<file path="config.mk">
export PLATFORM = ihp-sg13g2
export DESIGN_NAME = eqed_sig_cmp
export DESIGN_NICKNAME = d
export VERILOG_FILES = /design/src/rtl/eqed_pkg.sv /design/src/rtl/eqed_sig_cmp.sv
export SDC_FILE = /design/constraint.sdc
export NUM_CORES = 1
export LEC_CHECK = 0
export BUFFER_PORTS_ARGS = -buffer_cell sg13g2_buf_2
export CAP_MARGIN = 5
export CORE_AREA = 24 24 87 90
export DETAILED_ROUTE_END_ITERATION = 16
export DIE_AREA = 0 0 111 114
export PLACE_DENSITY = 0.38
export SYNTH_ARGS = -nofsm -noshare
export SYNTH_HDL_FRONTEND = slang
export SYNTH_SLANG_ARGS = --single-unit
</file>
<file path="constraint.sdc">
create_clock -name vclk -period 1.15
set_input_delay 0.345 -clock vclk [all_inputs]
set_output_delay 0.345 -clock vclk [all_outputs]
set_load 0.05 [all_outputs]
</file>
<file path="src/rtl/eqed_pkg.sv">
// -----------------------------------------------------------------------------
// eqed_pkg
// Shared definitions for the E-QED signature checker slice.
//   - state_e      : checker FSM states (IDLE, RUN, DONE)
//   - *_DEF        : default signature width, lane count and window counter width
//   - MISR_SEED    : reset seed loaded into every MISR lane
// -----------------------------------------------------------------------------
package eqed_pkg;

    localparam int SIG_W_DEF   = 6;
    localparam int NUM_SIG_DEF = 3;
    localparam int WIN_W_DEF   = 10;

    localparam logic [5:0] MISR_SEED = 6'b000001;

    typedef enum logic [1:0] {
        IDLE = 2'd0,
        RUN  = 2'd1,
        DONE = 2'd2
    } state_e;

endpackage

</file>
<file path="src/rtl/eqed_sig_cmp.sv">
// -----------------------------------------------------------------------------
// eqed_sig_cmp
// Combinational per-lane equality of two packed signature buses.
// Ports:
//   a_i        [NUM_SIG*SIG_W] : live signatures, lane 0 in the LSBs
//   b_i        [NUM_SIG*SIG_W] : reference signatures, same packing
//   mismatch_o [NUM_SIG]       : bit i set when lane i differs
// -----------------------------------------------------------------------------
import eqed_pkg::*;

module eqed_sig_cmp #(
    parameter int SIG_W   = SIG_W_DEF,
    parameter int NUM_SIG = NUM_SIG_DEF
) (
    input  logic [NUM_SIG*SIG_W-1:0] a_i,
    input  logic [NUM_SIG*SIG_W-1:0] b_i,
    output logic [NUM_SIG-1:0]       mismatch_o
);

    // Lane-by-lane inequality
    always_comb begin
        mismatch_o = {NUM_SIG{1'b0}};
        for (int i = 0; i < NUM_SIG; i++) begin
            mismatch_o[i] = (a_i[i*SIG_W +: SIG_W] != b_i[i*SIG_W +: SIG_W]);
        end
    end

endmodule

</file>
==> results.json, run 1 <==
{
  "post_drt_wl_per_cell_um": 28.1,
  "post_route_cells_drive_above_1_share_pct": 66.7,
  "syn_area_um2": 321,
  "hold_viol_final": 0,
  "dpl.cell_count": 63,
  "diodes_inserted": 0,
  "initialDrtViolationCount": 0,
  "die_width_um": 111,
  "post-route-worst-setup-slack_ps": -85.5,
  "setup_viol": 3,
  "std_cell_rows": 16,
  "leading_post_synthesis_cells_by_cell_area": "sg13g2_xor2_1 54%, sg13g2_xnor2_1 27%, sg13g2_nor4_1 10%",
  "final_period_minus_worst_setup_slack_ps": 1240,
  "synth_cell_type_count": 4,
  "relSlewSlack_pct": 95.6,
  "timing_worst_setup_path_type": "in -> out",
  "seq_power_uw": 0,
  "final_core_util_pct": 19.0,
  "sw_frac_of_total_pct": 37.5,
  "crit_end": "mismatch_o[0]",
  "remaining_drcs": 0,
  "powerComb_uw": 89.2,
  "globalRouteOverflowTotal": 0,
  "final_design_area_no_fill_um2": 724,
  "ioPinCount": 39,
  "synthToLayoutAreaGrowth_pct": 125,
  "core_um2": 3800,
  "worst_margin_pin_slew_ps": 110,
  "run_status": "finished with violations",
  "power_leader": "combinational cells",
  "power_per_cell_area_nw_per_um2": 123,
  "hold_buffers": 0,
  "dieArea_um2": 12700,
  "grt_usage_pct": 1.79,
  "total_leakage_power_uw": 0.194,
  "post_synth_inst_count": 24,
  "drtPass1Iterations": 1,
  "seq_cell_count": 0,
  "vias": 264,
  "antenna_found_initial": 0,
  "seq_power_share_pct": 0,
  "seqCellArea_um2": 0,
  "layout.filler_cells": 294,
  "timing.critical_path.required_ps": 810,
  "drv_fanout": 0,
  "drt_wl_total_mm": 1.77,
  "grt_pass1_wl_mm": 2.34,
  "hold_ws_ps": 964,
  "final_max_slew_viol_count": 0,
  "detailed_place.area_um2": 675,
  "grt_start_max_net_pins": 2,
  "worstSetupEndpointType": "output port",
  "post_synth_most_frequent_cells": "12 x sg13g2_xor2_1, 6 x sg13g2_xnor2_1, 3 x sg13g2_nand3_1, 3 x sg13g2_nor4_1",
  "hold_path_class": "in -> out",
  "critical_path_peak_fanout": 1,
  "die_height_um": 114,
  "yosysTopAreaCell": "sg13g2_xor2_1",
  "yosys_warnings": 0,
  "crit_arrival_ps": 890,
  "start_util_pct": 8.44,
  "combinationalPowerShare_pct": 99.8,
  "fin_crit_sh_pct": 107,
  "placer_s_final_routability_congestion_estimate": 0.540,
  "cp_launch_type": "input pin",
  "synth-seq-area-share_pct": 0,
  "failing_checks": "setup timing",
  "grt_setup_unrepaired": "true",
  "first_global_vias": 304,
  "numPortBuffers": 39,
  "postSynthNetCount": 60,
  "instances_no_fill": 63,
  "route.detailed.vias_per_inst": 4.19,
  "place_worst_setup_slack_ps": -160,
  "well_tap_count": 0,
  "max_cap_violations": 0,
  "yosysMostFrequentCell": "sg13g2_xor2_1",
  "setup.worst_path.start": "b_i[1]",
  "postRouteAntennaNets": 0,
  "synth_top_cell_area_share_pct": 54.2,
  "intPower_uw": 55.7,
  "max_freq_ghz": 0.809,
  "ir_drop_mv": 0.245,
  "nClkBuffers": 0,
  "final_nets": 101,
  "total_switching_power_uw": 33.5,
  "post_synth.cell_area_avg_um2": 13.4
}
layout make-up:
cell class / count / area (um2) / share of cell area, %
Timing Repair Buffer: 39 / 370 / 51.1
Multi-Input combinational cell: 24 / 354 / 48.9
worst max-delay path, stage by stage:
cell and delay, ps:
sg13g2_buf_2 60, sg13g2_xor2_1 110, sg13g2_nor4_2 150, sg13g2_nand3_1 100, sg13g2_buf_4 130
through the flow:
step / total power (uW) / setup TNS, ps
5_1_grt: 96.6 / -423
3_5_place_dp: 82.7 / -426
2_1_floorplan: 33.3 / -466
3_3_place_gp: 81.6 / -397
4_1_cts: 87.4 / -300
6_report: 89.4 / -243
power by group through the flow:
| stage | logic [uW] | registers [uW] | clock network, uW |
|---|---|---|---|
| 4_1_cts | 87.4 | 0 | 0 |
| 2_1_floorplan | 33.3 | 0 | 0 |
| 3_5_place_dp | 82.7 | 0 | 0 |
| 3_3_place_gp | 81.6 | 0 | 0 |
| 5_1_grt | 96.6 | 0 | 0 |
cells by family (layout without fill, tap and decap cells):
| group | count (synthesis) | count (layout) | synth area share (%) |
|---|---|---|---|
| XOR/XNOR | 18 | 18 | 81.4 |
| AND/OR/NAND/NOR | 6 | 6 | 18.6 |
| buffers and inverters | 0 | 39 | 0 |
how the worst min path moves through the flow:
stage                      start            end  slack [ps]  cells after the start
after floorplan           b_i[0]  mismatch_o[0]         910                      2
after global placement    b_i[0]  mismatch_o[0]         990                      4
after detailed placement  b_i[6]  mismatch_o[1]         990                      4
after CTS                 b_i[0]  mismatch_o[0]         970                      4
after global routing      b_i[0]  mismatch_o[0]         980                      4
final                     b_i[6]  mismatch_o[1]         960                      4
metal layers:
| metal | routed length [um] | GRT usage, % | part of all wire (%) | vias to the layer above |
|---|---|---|---|---|
| Metal1 | - | - | - | 159 |
| Metal2 | 988 | 4.44 | 56 | 105 |
| Metal3 | 783 | 2.93 | 44 | 0 |
| Metal4 | 0 | 0 | 0 | 0 |
| Metal5 | 0 | 0 | 0 | - |
what timing repair did:
action | 4_1_cts | 5_1_grt
setup buffers | 0 | 0
hold endpoints to repair | 0 | 0
resized for setup | 5 | 1
endpoints found under the setup margin | 3 | 3
pin swaps | 1 | 2
cell usage in the layout (no fill, tap or decap):
cell and n:
sg13g2_xor2_1 12, sg13g2_nand3_1 3, sg13g2_buf_2 36, sg13g2_buf_4 3
sg13g2_xnor2_1 6, sg13g2_nor4_2 3
No activity file was read; power rests on OpenSTA's default activity.
==> run 2: changes to the inputs <==
ABC_AREA = 1   (was default)
PLACE_DENSITY = 0.39   (was 0.38)
==> run 2 against run 1 <==
  * The flow now finishes without violations
  * Final cell count is 17% higher
  * Largest power group unchanged
  * Highest routed layer unchanged
  * Combinational power is 38% higher
  * Power increased by 37%
  * Via count rose by 11%
  * Setup slack better by 100 ps
  * Maximum frequency is 9.0% higher
  * Wire length up 7.0%
  * Global-route usage barely moved
  * Critical path depth up 1
==> results.json, run 2 <==
{
  "grt_pass1_wl_mm": 2.45,
  "postCtsSetupBuffers": 0,
  "worstSetupEndpointType": "output port",
  "synthToLayoutAreaGrowth_pct": 150,
  "largest_family_of_logic_cells_by_synthesized_area": "XOR/XNOR gates",
  "remaining_drcs": 0,
  "antenna_found_initial": 0,
  "die_width_um": 111,
  "fin_crit_sh_pct": 98.5,
  "grt_util_metal2_pct": 5.36,
  "setup_viol": 0,
  "route.detailed.vias_per_inst": 3.96,
  "final_nets": 112,
  "final_max_slew_viol_count": 0,
  "timing_worst_setup_path_type": "in -> out",
  "relSlewSlack_pct": 96.6,
  "dp_hpwl_mm": 1.79,
  "metal3RoutedLength_um": 658,
  "ir_drop_mv": 0.304,
  "hold_viol_final": 0,
  "first_global_vias": 317,
  "yosysTopAreaCell": "sg13g2_xnor2_1",
  "ioPinCount": 39,
  "powerComb_uw": 123,
  "postRouteAntennaNets": 0,
  "core_um2": 3800,
  "drt_wl_total_mm": 1.90,
  "synth_cell_type_count": 6,
  "combinationalPowerShare_pct": 99.9,
  "yosysMostFrequentCell": "sg13g2_xnor2_1",
  "postSynthNetCount": 71,
  "placer_s_final_routability_congestion_estimate": 0.532,
  "crit_arrival_ps": 790,
  "die_height_um": 114,
  "diodes_inserted": 0,
  "numPortBuffers": 39,
  "use_metal3_pct": 2.42,
  "vias": 293,
  "grt_start_max_net_pins": 3,
  "critical_path_peak_fanout": 1,
  "sw_frac_of_total_pct": 31.5,
  "metal4RoutedLength_um": 0,
  "layout.cells.most_common_list": "28 x sg13g2_buf_2, 12 x sg13g2_xnor2_1, 10 x sg13g2_buf_8",
  "start_util_pct": 10.0,
  "intPower_uw": 84.0,
  "cp_launch_type": "input pin",
  "grt_most_used_layer": "Metal2",
  "dieArea_um2": 12700,
  "layout_commonest_cell": "sg13g2_buf_2",
  "metal2_length_mm": 1.24,
  "synth_compound_area_share_pct": 0,
  "seq_power_share_pct": 0,
  "worst_margin_pin_slew_ps": 84.2,
  "post_synth_inst_count": 35,
  "seq_cell_count": 0,
  "post-route-worst-setup-slack_ps": 17.0,
  "synth-seq-area-share_pct": 0,
  "power_per_cell_area_nw_per_um2": 129,
  "syn_area_um2": 381,
  "drv_fanout": 0,
  "post_drt_wl_per_cell_um": 25.6,
  "initialDrtViolationCount": 7,
  "power_leader": "combinational cells",
  "layout.filler_cells": 284,
  "leading_post_synthesis_cells_by_cell_area": "sg13g2_xnor2_1 46%, sg13g2_nand2_1 17%, sg13g2_xor2_1 15%",
  "post_synth.cell_area_avg_um2": 10.9,
  "post_route_cells_drive_above_1_share_pct": 63.5,
  "max_freq_ghz": 0.883,
  "globalRouteOverflowTotal": 0,
  "drtPass1Iterations": 2,
  "hold_path_class": "in -> out",
  "timing.critical_path.required_ps": 810,
  "gr-usage-metal4_pct": 0,
  "final_core_util_pct": 25.0,
  "well_tap_count": 0,
  "final_period_minus_worst_setup_slack_ps": 1130,
  "total_switching_power_uw": 38.7,
  "seqCellArea_um2": 0,
  "run_status": "completed",
  "grt_setup_unrepaired": "true",
  "std_cell_rows": 16,
  "max_cap_violations": 0,
  "yosys_warnings": 0,
  "nClkBuffers": 0,
  "synth_top_cell_area_share_pct": 45.7,
  "post_synth_most_frequent_cells": "12 x sg13g2_xnor2_1, 9 x sg13g2_nand2_1, 4 x sg13g2_nor2_1, 4 x sg13g2_nor2b_1, 4 x sg13g2_xor2_1",
  "synthSimpleGateAreaFrac_pct": 39.0,
  "seq_power_uw": 0,
  "place_worst_setup_slack_ps": -25.9,
  "synth.mux.area_fraction_pct": 0,
  "post_synth_xor_area_fraction_pct": 61.0,
  "grt_usage_pct": 1.84,
  "total_leakage_power_uw": 0.184
}
run 2: changes by cell type after synthesis:
cell / delta
sg13g2_nand3_1: -3
sg13g2_nor3_1: +2
sg13g2_nor4_1: -3
sg13g2_nand2_1: +9
sg13g2_nor2_1: +4
sg13g2_nor2b_1: +4
sg13g2_xor2_1: -8
sg13g2_xnor2_1: +6
run 2: cell type report:
type               count  area (um2)  share of cell area (%)
multi-input cells     35         417                    43.8
repair buffers        39         535                    56.2
run 2: worst max-delay path, stage by stage:
cell and delay, ps:
sg13g2_buf_2 60, sg13g2_xnor2_1 80, sg13g2_nand2_1 80, sg13g2_nor2_2 70
sg13g2_nand2_2 60, sg13g2_buf_8 90
run 2: through the flow:
step	instances	hold WS [ps]	setup TNS (ps)	total power [uW]	instance area [um2]
after floorplan	35	938	0	40.8	381
after global placement	74	1030	-31.3	89.3	735
after detailed placement	74	1030	-50.2	91.1	735
after CTS	74	1010	-1.32	92.4	751
after global routing	74	1010	-49.8	132	953
final	74	983	0	123	953
run 2: logic make-up (layout without fill, tap and decap cells):
kind of cell / Yosys count / in the layout
buffers and inverters: 0 / 39
AND/OR/NAND/NOR: 19 / 19
XOR/XNOR: 16 / 16
run 2: power groups by stage:
stage | clock [uW] | combinational [uW] | sequential [uW]
2_1_floorplan | 0 | 40.8 | 0
3_3_place_gp | 0 | 89.3 | 0
3_5_place_dp | 0 | 91.1 | 0
4_1_cts | 0 | 92.4 | 0
5_1_grt | 0 | 132 | 0
run 2: what timing repair did:
item | 4_1_cts | 5_1_grt
hold buffers | 0 | 0
setup endpoints to repair | 3 | 3
pin swaps | 0 | 14
gates resized for setup | 3 | 20
run 2: worst paths after layout:
kind,depth (start not counted),endpoint,start,slack (ps)
min,5,mismatch_o[2],b_i[14],980
max,6,mismatch_o[2],b_i[12],20
run 2: metal layers:
metal / share of wire [%] / vias up
Metal5: 0 / -
Metal4: 0 / 0
Metal3: 35 / 0
Metal2: 65 / 108
Metal1: - / 185
==> run 3: changes to the inputs <==
SETUP_SLACK_MARGIN = 0.05   (was default)
SKIP_LAST_GASP = 1   (was default)
==> run 3 against run 2 <==
  * Sequential cell count unchanged
  * Worst hold slack worse by 1.0 ps
  * Highest routed layer unchanged
  * Setup slack better by 14 ps
  * Critical endpoint unchanged
  * Largest power group unchanged
==> results.json, run 3 (synthesized netlist as in run 2, its figures left out) <==
{
  "run_status": "completed",
  "first_global_vias": 320,
  "final_max_slew_viol_count": 0,
  "antenna_found_initial": 0,
  "critical_path_peak_fanout": 1,
  "start_util_pct": 10.0,
  "die_height_um": 114,
  "route.detailed.vias_per_inst": 3.86,
  "final_period_minus_worst_setup_slack_ps": 1120,
  "crit_arrival_ps": 770,
  "std_cell_rows": 16,
  "timing.critical_path.required_ps": 810,
  "globalRouteOverflowTotal": 0,
  "post-route-worst-setup-slack_ps": 30.8,
  "setup.worst_path.start": "b_i[13]",
  "placer_s_final_routability_congestion_estimate": 0.532,
  "ioPinCount": 39,
  "powerComb_uw": 160,
  "detailed_place.area_um2": 746,
  "final_nets": 112,
  "ir_drop_mv": 0.881,
  "dpl.cell_count": 74,
  "worst_margin_pin_slew_ps": 81.0,
  "setup_viol": 0,
  "nClkBuffers": 0,
  "relSlewSlack_pct": 96.8,
  "seq_power_uw": 0,
  "max_freq_ghz": 0.893,
  "total_switching_power_uw": 39.1,
  "instances_no_fill": 74,
  "dieArea_um2": 12700,
  "final_core_util_pct": 31.2,
  "total_power_uw": 160,
  "total_leakage_power_uw": 0.179,
  "grt_pass1_wl_mm": 2.50,
  "power_per_cell_area_nw_per_um2": 135,
  "well_tap_count": 0,
  "place_worst_setup_slack_ps": -42.1,
  "diodes_inserted": 0,
  "fin_crit_sh_pct": 97.3,
  "postCtsSetupBuffers": 0,
  "post_route_cells_drive_above_1_share_pct": 63.5,
  "numPortBuffers": 39,
  "synthToLayoutAreaGrowth_pct": 211,
  "drv_fanout": 0,
  "cp_launch_type": "input pin",
  "post_drt_wl_per_cell_um": 27.7,
  "layout.cells.most_common_list": "21 x sg13g2_buf_8, 15 x sg13g2_buf_2, 12 x sg13g2_xnor2_1",
  "hold_viol_final": 0,
  "grt_start_max_net_pins": 3,
  "vias": 286,
  "die_width_um": 111,
  "timing_worst_setup_path_type": "in -> out",
  "seq_power_share_pct": 0,
  "layout_commonest_cell": "sg13g2_buf_8",
  "combinationalPowerShare_pct": 99.9,
  "worstSetupEndpointType": "output port",
  "power_leader": "combinational cells",
  "initialDrtViolationCount": 9,
  "grt_setup_unrepaired": "true",
  "drt_wl_total_mm": 2.05,
  "min_delay_startpoint": "b_i[14]",
  "intPower_uw": 120,
  "core_um2": 3800,
  "final_design_area_no_fill_um2": 1180,
  "postRouteAntennaNets": 0,
  "drtPass1Iterations": 2,
  "remaining_drcs": 0,
  "sw_frac_of_total_pct": 24.5,
  "grt_usage_pct": 1.91,
  "seqCellArea_um2": 0,
  "max_cap_violations": 0,
  "dp_hpwl_mm": 1.79,
  "hold_path_class": "in -> out",
  "seq_cell_count": 0
}
[run 3: cell count changes in the layout (fill, tap and decap cells not counted)]
cell | before | now
sg13g2_buf_8 | 10 | 21
sg13g2_buf_2 | 28 | 15
sg13g2_buf_16 | 1 | 3
[run 3: power groups by stage]
stage	clock network (uW)	registers, uW	logic, uW
floorplan	0	0	42.7
CTS	0	0	138
global route	0	0	169
detailed placement	0	0	92.5
global placement	0	0	91.3
[run 3: cell type report]
cell class | count | area, um2
repair buffers | 39 | 767
multi-input cells | 35 | 417
fillers | 258 | 2620
[run 3: critical path, cell delays in order]
cell	delay, ps
sg13g2_buf_16	50
sg13g2_xnor2_1	80
sg13g2_nand2_1	70
sg13g2_nor2_2	70
sg13g2_nand2_2	60
sg13g2_buf_8	90
[run 3: metrics by stage]
step,hold WS (ps),TNS [ps]
after global placement,1030,-103
after global routing,1010,-28.1
after floorplan,879,0
after CTS,989,0
final,982,0
after detailed placement,1020,-83.4
[run 3: worst paths after layout]
path	to	slack, ps	cells after the start
min	mismatch_o[2]	980	5
max	mismatch_o[2]	30	6
[run 3: what timing repair did]
action                                  4_1_cts  5_1_grt
hold buffers                                  0        0
gates resized for setup                      26        9
pin swaps                                    16        9
endpoints found under the setup margin        3        3
[run 3: layer usage]
layer	GRT usage, %	up-vias	wire (um)
Metal1	-	185	-
Metal2	6.59	101	1590
Metal3	1.76	0	464
Metal4	0	0	0
Metal5	0	-	0
